## src/rtl/decoder_arbiter.sv

```systemverilog
// decoder_arbiter: round-robin arbiter sharing one (19,8) single-error-correcting decoder between two requesters.
// Define DECODER_ARB_STATS_EN to build the saturating corrected/uncorrectable counters; otherwise they read 0.
module decoder_arbiter #(
    parameter int CNT_W = 16
) (
    input  logic             clk,
    input  logic             rst_n,
    input  logic             req0_valid,
    input  logic [18:0]      req0_cx,
    output logic             req0_ready,
    input  logic             req1_valid,
    input  logic [18:0]      req1_cx,
    output logic             req1_ready,
    output logic             resp_valid,
    input  logic             resp_ready,
    output logic [7:0]       resp_d,
    output logic             resp_id,
    output logic             resp_corr,
    output logic             resp_uncorr,
    output logic [CNT_W-1:0] cnt_corr,
    output logic [CNT_W-1:0] cnt_uncorr
);

    // Row k: which data bits (bit j <-> cx[11+j]) feed syndrome bit k.
    // Rows 1 and 6 are intentionally identical.
    localparam logic [7:0] EQ [11] = '{
        8'b1111_1010,
        8'b0010_1100,
        8'b0000_1011,
        8'b1000_1000,
        8'b0101_0011,
        8'b1001_0111,
        8'b0010_1100,
        8'b0000_1101,
        8'b1000_1011,
        8'b1101_0010,
        8'b0011_1101
    };

    typedef enum logic [1:0] {IDLE, DECODE, RESP} state_t;

    state_t      state_q;
    logic        last_grant_q;
    logic [18:0] cx_q;
    logic        id_q;
    logic [7:0]  resp_data_q;
    logic        resp_id_q;
    logic        resp_corr_q;
    logic        resp_uncorr_q;

    logic        idle;
    logic        gnt;
    logic        accept;
    logic [10:0] syn;
    logic [7:0]  flip;
    logic        col_hit;
    logic        syn_parity;
    logic [7:0]  dec_data_d;
    logic        dec_corr_d;
    logic        dec_uncorr_d;

    // Syndrome signature produced by a single flip of data bit j.
    function automatic logic [10:0] column(input int j);
        logic [10:0] c;
        for (int k = 0; k < 11; k++) c[k] = EQ[k][j];
        return c;
    endfunction

    // Ready is masked by rst_n so nothing appears accepted while reset is held.
    assign idle       = (state_q == IDLE) && rst_n;
    assign gnt        = (req0_valid && req1_valid) ? ~last_grant_q : req1_valid;
    assign req0_ready = idle && req0_valid && !gnt;
    assign req1_ready = idle && req1_valid && gnt;
    assign accept     = req0_ready || req1_ready;

    // Syndrome of the held codeword: own parity bit XOR the selected data bits.
    always_comb begin
        syn = '0;
        for (int k = 0; k < 11; k++) syn[k] = cx_q[k] ^ (^(cx_q[18:11] & EQ[k]));
    end

    // Column match; scanning downward lets the lowest matching data bit win.
    always_comb begin
        flip    = '0;
        col_hit = 1'b0;
        for (int j = 7; j >= 0; j--) begin
            if (syn == column(j)) begin
                flip    = 8'b1 << j;
                col_hit = 1'b1;
            end
        end
    end

    // Classification: one-hot syndrome is a parity-bit error, data untouched.
    always_comb begin
        syn_parity   = $onehot(syn);
        dec_corr_d   = syn_parity || col_hit;
        dec_uncorr_d = (syn != '0) && !dec_corr_d;
        dec_data_d   = syn_parity ? cx_q[18:11] : cx_q[18:11] ^ flip;
    end

    // Control FSM with registered response fields held through RESP.
    always_ff @(posedge clk or negedge rst_n) begin
        if (!rst_n) begin
            state_q       <= IDLE;
            last_grant_q  <= 1'b1;
            cx_q          <= '0;
            id_q          <= 1'b0;
            resp_data_q   <= '0;
            resp_id_q     <= 1'b0;
            resp_corr_q   <= 1'b0;
            resp_uncorr_q <= 1'b0;
        end else begin
            case (state_q)
                IDLE: if (accept) begin
                    state_q      <= DECODE;
                    cx_q         <= gnt ? req1_cx : req0_cx;
                    id_q         <= gnt;
                    last_grant_q <= gnt;
                end
                DECODE: begin
                    state_q       <= RESP;
                    resp_data_q   <= dec_data_d;
                    resp_id_q     <= id_q;
                    resp_corr_q   <= dec_corr_d;
                    resp_uncorr_q <= dec_uncorr_d;
                end
                RESP: if (resp_ready) state_q <= IDLE;
                default: state_q <= IDLE;
            endcase
        end
    end

    assign resp_valid  = state_q == RESP;
    assign resp_d      = resp_data_q;
    assign resp_id     = resp_id_q;
    assign resp_corr   = resp_corr_q;
    assign resp_uncorr = resp_uncorr_q;

`ifdef DECODER_ARB_STATS_EN
    logic [CNT_W-1:0] cnt_corr_q;
    logic [CNT_W-1:0] cnt_uncorr_q;

    // Saturating statistics, bumped as each result leaves DECODE.
    always_ff @(posedge clk or negedge rst_n) begin
        if (!rst_n) begin
            cnt_corr_q   <= '0;
            cnt_uncorr_q <= '0;
        end else if (state_q == DECODE) begin
            if (dec_corr_d && cnt_corr_q != '1) cnt_corr_q <= cnt_corr_q + 1'b1;
            if (dec_uncorr_d && cnt_uncorr_q != '1) cnt_uncorr_q <= cnt_uncorr_q + 1'b1;
        end
    end

    assign cnt_corr   = cnt_corr_q;
    assign cnt_uncorr = cnt_uncorr_q;
`else
    assign cnt_corr   = '0;
    assign cnt_uncorr = '0;
`endif

endmodule

```

## config.mk

```make
export PLATFORM = ihp-sg13g2
export DESIGN_NAME = decoder_arbiter
export DESIGN_NICKNAME = d
export VERILOG_FILES = /design/src/rtl/decoder_arbiter.sv
export SDC_FILE = /design/constraint.sdc
export NUM_CORES = 1
export LEC_CHECK = 0
export ABC_AREA = 1
export BUFFER_PORTS_ARGS = -buffer_cell sg13g2_buf_2
export CAP_MARGIN = 15
export CORE_ASPECT_RATIO = 0.9
export CORE_MARGIN = 22
export CORE_UTILIZATION = 40
export CTS_CLUSTER_SIZE = 4
export DETAILED_ROUTE_END_ITERATION = 8
export GPL_TIMING_DRIVEN = 0
export PLACE_DENSITY = 0.68
export SETUP_SLACK_MARGIN = 0.02
export SYNTH_ARGS = -nofsm -noshare
export SYNTH_HDL_FRONTEND = slang
export SYNTH_SLANG_ARGS = --single-unit
```

## constraint.sdc

```tcl
create_clock -name clk -period 2.1 [get_ports clk]
set_input_delay 0.21 -clock clk [delete_from_list [all_inputs] [get_ports clk]]
set_output_delay 0.21 -clock clk [all_outputs]
set_load 0.01 [all_outputs]
```

==> results of run 1 <==
==> logic make-up after synthesis <==
logic type / after synthesis / synth area share
compound gates: 52 / 0.105
xor+xnor: 42 / 0.135
buf+inv: 73 / 0.118
flops: 34 / 0.370
other cells: 1 / 0.00161
simple gates: 147 / 0.270
==> cells in the mapped netlist <==
library cell | count | area, sq um
a21oi_1 | 31 | 281
buf_1 | 42 | 305
and3_1 | 1 | 12.7
inv_1 | 26 | 142
nand3b_1 | 1 | 12.7
tielo | 1 | 7.26
nand4_1 | 5 | 54.4
o21ai_1 | 21 | 191
buf_2 | 1 | 9.07
xnor2_1 | 35 | 508
buf_8 | 3 | 70.8
nand2b_1 | 21 | 191
nor2b_1 | 1 | 9.07
nor4_1 | 2 | 21.8
nor3_1 | 7 | 63.5
dfrbpq_1 | 34 | 1670
nor2_1 | 44 | 319
nand2_2 | 5 | 54.4
nand2_1 | 37 | 269
nand3_1 | 23 | 209
xor2_1 | 7 | 102
inv_2 | 1 | 7.26
==> flip-flops by register name, indices dropped and copies added (netlist names) <==
signal	flops
id_q	1
state_q	2
resp_uncorr	1
last_grant_q	1
resp_id	1
resp_d	8
cx_q	19
resp_corr	1
==> placed cells by master (no fill, tap or decap) <==
cell type	n
buf_2	58
buf_8	3
buf_4	9
and3_1	1
nand2b_1	21
xnor2_1	35
nand2_2	8
nand4_1	5
nand3_1	23
nor3_1	7
nor2b_1	1
nor4_1	2
dfrbpq_1	34
inv_1	32
nand3b_1	1
a21oi_1	31
nand2_1	34
o21ai_1	21
inv_2	1
nor2_1	44
buf_1	65
tielo	32
xor2_1	7
==> metrics by stage <==
| step | instance area (sq um) | std cells | TNS [ns] |
|---|---|---|---|
| 2_1_floorplan | 4730 | 380 | 0 |
| 3_5_place_dp | 5350 | 452 | 0 |
| 6_report | 5590 | 475 | 0 |
| 5_1_grt | 5590 | 475 | -0.0284 |
| 3_3_place_gp | 5240 | 436 | 0 |
| 4_1_cts | 5520 | 467 | 0 |
==> worst max-delay path, stage by stage (launching register included) <==
cell and delay, ns:
dfrbpq_1 0.19, buf_8 0.09, xnor2_1 0.13, buf_2 0.12, xnor2_1 0.11, xnor2_1 0.18
xnor2_1 0.20, buf_1 0.11, nand2b_1 0.07, nand3_1 0.10, nor3_1 0.11, nand3_1 0.10
nor2_1 0.10, nand2_2 0.08, nand2_2 0.04, nand2_2 0.04, nand2_2 0.03
==> layer usage <==
layer | up-vias | global-route usage | wire length (um) | part of all wire
Metal1 | 1332 | - | - | -
Metal3 | 51 | 0.103 | 4570 | 0.46
Metal2 | 993 | 0.145 | 5170 | 0.52
Metal4 | 0 | 0 | 276 | 0.028
Metal5 | - | 0 | 0 | 0
==> timing repair <==
action,CTS,global route
hold buffers,0,0
gates resized for setup,0,3
endpoints found under the setup margin,0,2
setup buffers,0,8
==> worst max-delay path by stage <==
stage	startpoint	to	slack, ns	depth (start not counted)
global placement	cx_q[12]$_DFFE_PN0P_	resp_corr$_DFFE_PN0P_	0.16	13
global route	cx_q[18]$_DFFE_PN0P_	resp_corr$_DFFE_PN0P_	-0.03	16
finish	cx_q[18]$_DFFE_PN0P_	resp_corr$_DFFE_PN0P_	0.18	16
detailed placement	cx_q[15]$_DFFE_PN0P_	resp_corr$_DFFE_PN0P_	0.12	15
floorplan	cx_q[15]$_DFFE_PN0P_	resp_corr$_DFFE_PN0P_	0.38	14
CTS	cx_q[15]$_DFFE_PN0P_	resp_uncorr$_DFFE_PN0P_	0.10	14
==> area by class of cell <==
type | count | share of cell area
tie cells | 32 | 0.0416
inverters | 27 | 0.0266
clock inverters | 6 | 0.00585
plain buffers | 46 | 0.0689
flip-flops and latches | 34 | 0.298
multi-input cells | 241 | 0.413
clock buffers | 9 | 0.0234
repair buffers | 80 | 0.122
==> run summary, run 1 <==
reg-to-reg setup timing slack: 0.18 ns
# fillers: 677
Slew @ Worst Pin: 0.249 ns
Ant. Diodes: 0
pre-CTS setup slack: 0.120 ns
Worst setup SP type: flop
hold depth: 3
Final ANT Viol Nets: 0
Via density: 5.00
crit-path max FO: 6
Placer Congestion: 0.525
Max Clock Freq: 521 MHz
CP Capture Type: flop
Tapcells: 0
Synth Cell Area: 4500 sq um
Ys Warns: 1
FF-to-FF Start: cx_q[18]$_DFFE_PN0P_
initial DRC count: 100
Tmin final: 1.92 ns
die height: 145 um
WS Path Type: reg2reg
initial antenna violation count: 0
row cnt: 26
# H-tree levels: 3
Worst Skew: 0.00475 ns
Setup Viol. Count Final: 0
Multi-input gate area: 2310 sq um
Syn Inst Count: 349
Hold Crit Class: in2reg
Die Wd: 156 um
Avg Cell Area, Syn: 12.9 sq um
Seq/Total Area, Yosys: 0.370
final setup margin: 0.180 ns
core area: 10900 sq um
share of cells above drive strength 1: 0.166
I/O Buffers: 56
CTS tree: done
Starting Density: 0.411
Final Hold Slack: 0.183 ns
Fin. Hold Viols: 0
Sink Count: 34
final core occ: 0.510
first-pass GRT wire length: 15400 um
vias in the first global route: 2419
post-DP HPWL: 8400 um
largest net degree at the start of global routing: 9
DRT Pass-1 Iters: 4
max-fanout violation count: 0
worst min-delay path startpoint: resp_ready
total wire length: 10000 um
fin crit share: 0.914
Synth cell types: 22
reg2reg end: resp_corr$_DFFE_PN0P_
FF+latch area: 1670 sq um
final routed DRC violation total: 0
Max clock buf depth: 2
Max-slew headroom: 0.901
wire per inst: 21.1 um
P&R area growth vs syn: 24.1%
Crit path required time: 2.21 ns
grt total ovfl: 0
die area: 22500 sq um
outcome: complete, no violations
num ports: 89
Total Routing Usage GR: 0.0608
Worst Path Arrival: 2.03 ns
CTS Buf Count: 9
MaxCap Viol Count: 0
count of state elements after synthesis: 34
clk slew on worst S/H paths: 0.04 ns
detailed-route via count: 2376
nets@finish: 514
Root Buffer: buf_4
Max Slew Vio Count: 0
Clock Latency Late Sink: 0.22 ns
Hold Crit Endpoint: state_q[1]$_DFFE_PN0P_
reg2reg path depth: 16
Power of run 1 is left out: the tool's default activity adds up to more than one toggle a clock period on the data nets, which glitch-free logic cannot reach.
==> inputs of run 2 (changes only) <==
CELL_PAD_IN_SITES_DETAIL_PLACEMENT = 0   (was default)
CELL_PAD_IN_SITES_GLOBAL_PLACEMENT = 1   (was default)
CORE_UTILIZATION = 39   (was 40)
PLACE_DENSITY = 0.86   (was 0.68)
==> run 2 against run 1 <==
Compared with the run above:
- non-clock buffer count fell by 5
- sequential cell count unchanged
- count of clock-buffer cells in the layout did not move
- critical path depth rose by 3
- die area up 1.8%
- first-iteration DRC count is 36% lower
- core utilization decreased by 1.0 points
- sequential share of layout area rose by 0.25 points
==> run summary, run 2 (same netlist as run 1, synthesis figures left out) <==
Starting Density: 0.406 (-0.00525)
Final ANT Viol Nets: 0 (unchanged)
Multi-input gate area: 2300 sq um (-0.16%)
Final Hold Slack: 0.178 ns (-0.00493 ns)
fin crit share: 0.898 (-0.0158)
detailed-route via count: 2353 (-0.97%)
CTS tree: done
Worst setup SP type: flop
Root Buffer: buf_4
row cnt: 26 (unchanged)
Ant. Diodes: 0 (unchanged)
Finished Layout Cells: 470 (-1.1%)
Worst Path Arrival: 2.00 ns (-0.03 ns)
delay of the slowest critical-path stage: 0.19 ns (about the same)
# H-tree levels: 3 (unchanged)
Sink Count: 34 (unchanged)
CP Capture Type: flop
nets@finish: 509 (-0.97%)
outcome: complete, no violations
DR WL Metal3: 4460 um (-2.4%)
Crit path required time: 2.21 ns (about the same)
crit-path max FO: 6 (unchanged)
Max Clock Freq: 530 MHz (+1.8%)
vias in the first global route: 2468 (+2.0%)
Post-Place Cells: 452 (unchanged)
max reg flops: 19 (unchanged)
Tmin final: 1.89 ns (-0.0331 ns)
Routed Metal2 length: 5410 um (+4.7%)
Max Slew Vio Count: 0 (unchanged)
Max clock buf depth: 2 (unchanged)
Setup Viol. Count Final: 0 (unchanged)
max-fanout violation count: 0 (unchanged)
Fin. Hold Viols: 0 (unchanged)
most frequent cells in the layout: 61 x buf_1, 57 x buf_2, 44 x nor2_1, 35 x nand2_1, 35 x xnor2_1
num ports: 89 (unchanged)
Worst Skew: 0.00670 ns (+0.00195 ns)
Slowest-stage cell, CP: xor2_1
Max-slew headroom: 0.889 (-0.0119)
DRT Pass-1 Iters: 4 (unchanged)
FF+latch area: 1670 sq um (+0.11%)
Largest Register: cx_q
I/O Buffers: 56 (unchanged)
initial antenna violation count: 0 (unchanged)
final routed DRC violation total: 0 (unchanged)
clk slew on worst S/H paths: 0.04 ns (about the same)
initial DRC count: 64 (-36%)
MaxCap Viol Count: 0 (unchanged)
P&R area growth vs syn: 23.2%
WS Path Type: reg2reg
commonest non-fill, non-tap cell in the layout: buf_1
wire per inst: 21.3 um (+1.1%)
die area: 23000 sq um (+1.8%)
Slew @ Worst Pin: 0.278 ns (+0.0298 ns)
grt total ovfl: 0 (unchanged)
Die Wd: 157 um (+0.91%)
core area: 11100 sq um (+1.3%)
Placer Congestion: 0.528 (+0.72%)
Clock Latency Late Sink: 0.23 ns (about the same)
Total Routing Usage GR: 0.0596 (-0.00118)
CTS Hold Bufs: 0 (unchanged)
Via density: 5.01 (about the same)
Detail Route Metal4 WL: 144 um (-48%)
Critical Path, Cell by Cell: buf_2 -> xnor2_1 -> nand2_1 -> nand2_1 -> xor2_1 -> nand2_2 -> nand2_1 -> nand2_1 -> nand2_1 -> nand2_1 -> nand3_1 -> nand3_1 -> nand2_1 -> nor2_1 -> nor2_1 -> nand2_2 -> nand2_2 -> nand2_2 -> nand2_2
# fillers: 688 (+1.6%)
Hold Crit Class: in2reg
Tapcells: 0 (unchanged)
post-DP HPWL: 8570 um (+2.0%)
CTS Buf Count: 9 (unchanged)
most frequent CP cell: nand2_1
largest net degree at the start of global routing: 9 (unchanged)
first-pass GRT wire length: 15200 um (-1.4%)
total wire length: 10000 um (about the same)
share of cells above drive strength 1: 0.166 (-0.000358)
die height: 146 um (+0.88%)
run 2: layer usage:
layer / share of wire / track usage / vias up
Metal2: 0.54 / 0.142 / 999
Metal5: 0 / 0 / -
Metal1: - / - / 1316
Metal4: 0.014 / 0 / 0
Metal3: 0.45 / 0.101 / 38
run 2: metrics by stage:
step	instance area (sq um)	TNS [ns]	util	setup slack [ns]
2_1_floorplan	4730	0	-	0.381
3_3_place_gp	5240	0	0.472	0.151
3_5_place_dp	5350	0	0.483	0.0862
4_1_cts	5520	0	0.498	0.0711
5_1_grt	5550	-0.0178	0.500	-0.0105
6_report	5550	0	0.500	0.214
run 2: worst max-delay path: cells and delay by family, from the launching register on:
| family | cells | cell delay [ns] |
|---|---|---|
| AND/OR/NAND/NOR | 16 | 1.15 |
| XOR/XNOR | 2 | 0.33 |
| flip-flops | 1 | 0.17 |
| buffers and inverters | 1 | 0.12 |
run 2: repair_timing:
action,CTS,global route
setup buffers,0,3
resized for setup,0,3
endpoints found under the setup margin,0,2
run 2: final cells by class:
class,instances,share of cell area
Timing Repair Buffer,75,0.116
Sequential cell,34,0.301
Tie cell,32,0.0419
Multi-Input combinational cell,241,0.415
Buffer,46,0.0693
Clock inverter,6,0.00589
Clock buffer,9,0.0236
Inverter,27,0.0268
run 2: final timing paths:
kind | from | to | slack (ns) | depth (start not counted)
min | resp_ready | state_q[1]$_DFFE_PN0P_ | 0.18 | 3
max in group asynchronous | rst_n | cx_q[0]$_DFFE_PN0P_ | 1.21 | 4
max reg2reg | cx_q[17]$_DFFE_PN0P_ | resp_corr$_DFFE_PN0P_ | 0.21 | 19
min in group asynchronous | rst_n | cx_q[9]$_DFFE_PN0P_ | 0.33 | 2
max | cx_q[17]$_DFFE_PN0P_ | resp_corr$_DFFE_PN0P_ | 0.21 | 19
min reg2reg | last_grant_q$_DFFE_PN1P_ | last_grant_q$_DFFE_PN1P_ | 0.30 | 2
Power of run 2 is left out for the same reason.
==> inputs of run 3 (changes only) <==
==> constraint.sdc (replaced) <==
create_clock -name clk -period 2.1 [get_ports clk]
set_input_delay 0.42 -clock clk [delete_from_list [all_inputs] [get_ports clk]]
set_output_delay 0.42 -clock clk [all_outputs]
set_load 0.01 [all_outputs]
==> run 3 against run 2 <==
Compared with the run above:
- die area stayed put
- via count is 0.25% higher
- critical path depth is 10 lower
- largest cell class unchanged
==> run summary, run 3 (same netlist as run 1, synthesis figures left out) <==
FF-to-FF Start: cx_q[17]$_DFFE_PN0P_
CTS Hold Bufs: 0 (unchanged)
CTS tree: done
die height: 146 um (unchanged)
Slew @ Worst Pin: 0.278 ns (unchanged)
final setup margin: 0.206 ns (-0.00800 ns)
fin crit share: 0.902 (+0.00381)
# H-tree levels: 3 (unchanged)
MaxCap Viol Count: 0 (unchanged)
Post-Place Cells: 452 (unchanged)
worst min-delay path startpoint: last_grant_q$_DFFE_PN1P_
I/O Buffers: 56 (unchanged)
share of cells above drive strength 1: 0.168 (+0.00213)
first-pass GRT wire length: 15200 um (unchanged)
Max Clock Freq: 528 MHz (-0.42%)
Total Routing Usage GR: 0.0596 (unchanged)
post-DP HPWL: 8570 um (unchanged)
Fin. Hold Viols: 0 (unchanged)
Final ANT Viol Nets: 0 (unchanged)
Worst Path Arrival: 1.47 ns (-0.53 ns)
max reg flops: 19 (unchanged)
Tapcells: 0 (unchanged)
Final Hold Slack: 0.301 ns (+0.123 ns)
nets@finish: 509 (unchanged)
P&R area growth vs syn: 23.2% (about the same)
wire per inst: 21.3 um (about the same)
num ports: 89 (unchanged)
WS Path Type: in2out
max-fanout violation count: 0 (unchanged)
CP Capture Type: primary output
core area: 11100 sq um (unchanged)
most frequent cells in the layout: 60 x buf_1, 58 x buf_2, 44 x nor2_1, 35 x nand2_1, 35 x xnor2_1
CTS Buf Count: 9 (unchanged)
initial antenna violation count: 0 (unchanged)
DRT Pass-1 Iters: 4 (unchanged)
Max clock buf depth: 2 (unchanged)
Worst setup SP type: input port
Max-slew headroom: 0.889 (unchanged)
Setup Viol. Count Final: 0 (unchanged)
outcome: complete, no violations
Placer Congestion: 0.528 (unchanged)
Largest Register: cx_q
clk slew on worst S/H paths: 0.04 ns (about the same)
pre-CTS setup slack: 0.0762 ns (-0.0100 ns)
Ant. Diodes: 0 (unchanged)
Starting Density: 0.406 (unchanged)
grt total ovfl: 0 (unchanged)
commonest non-fill, non-tap cell in the layout: buf_1
Root Buffer: buf_4
Tmin final: 1.89 ns (+0.00800 ns)
crit path launch: req1_valid
Hold Crit Class: reg2reg
crit-path max FO: 8 (+2)
Routed Metal2 length: 5410 um (about the same)
Crit path required time: 1.68 ns (-0.53 ns)
Max Slew Vio Count: 0 (unchanged)
Finished Layout Cells: 470 (unchanged)
total wire length: 10000 um (about the same)
# fillers: 687 (-0.15%)
detailed-route via count: 2359 (+0.25%)
Worst Skew: 0.00669 ns (-0.000000270 ns)
Detail Route Metal4 WL: 144 um (unchanged)
vias in the first global route: 2468 (unchanged)
row cnt: 26 (unchanged)
Sink Count: 34 (unchanged)
initial DRC count: 64 (unchanged)
DR WL Metal3: 4470 um (about the same)
die area: 23000 sq um (unchanged)
Clock Latency Late Sink: 0.23 ns (about the same)
Via density: 5.02 (+0.25%)
final routed DRC violation total: 0 (unchanged)
largest net degree at the start of global routing: 9 (unchanged)
Die Wd: 157 um (unchanged)
run 3: cell count changes in the layout (fill, tap and decap cells not counted):
cell	before	now
buf_1	61	60
buf_2	57	58
run 3: routing by layer:
metal,global-route usage,part of all wire,vias up
Metal2,0.142,0.54,1005
Metal3,0.101,0.45,38
Metal4,0,0.014,0
Metal5,0,0,-
Metal1,-,-,1316
run 3: critical path: stages:
cell	delay (ns)
buf_2	0.05
inv_1	0.03
a21oi_1	0.18
buf_1	0.15
buf_2	0.15
buf_1	0.13
buf_1	0.19
nor2_1	0.08
buf_2	0.09
run 3: final cells by class:
class | instances | area (sq um) | share of cell area
tie | 32 | 232 | 0.0419
sequential | 34 | 1670 | 0.301
clock buffer | 9 | 131 | 0.0235
timing repair buffer | 75 | 648 | 0.117
buffer | 46 | 385 | 0.0693
multi-input combinational | 241 | 2300 | 0.415
clock inverter | 6 | 32.7 | 0.00589
inverter | 27 | 149 | 0.0268
run 3: timing repair:
action                                  4_1_cts  5_1_grt
gates resized for setup                       0        4
endpoints found under the setup margin        0        3
setup buffers                                 0        3
run 3: metrics by stage:
step                      TNS (ns)   util  area [sq um]
final                            0  0.500          5550
after global placement           0  0.472          5240
after global routing       -0.0178  0.500          5550
after detailed placement         0  0.483          5350
after floorplan                  0      -          4730
after CTS                        0  0.498          5520
run 3: path summary, 6_finish.rpt:
check	end	slack [ns]	cells after the start
worst max-delay path	req0_ready	0.21	9
worst min-delay path	last_grant_q$_DFFE_PN1P_	0.30	2
worst max register to register	resp_corr$_DFFE_PN0P_	0.21	19
worst min register to register	last_grant_q$_DFFE_PN1P_	0.30	2
max in group asynchronous	cx_q[0]$_DFFE_PN0P_	1.00	4
min in group asynchronous	cx_q[9]$_DFFE_PN0P_	0.54	2
Power of run 3 is left out for the same reason.
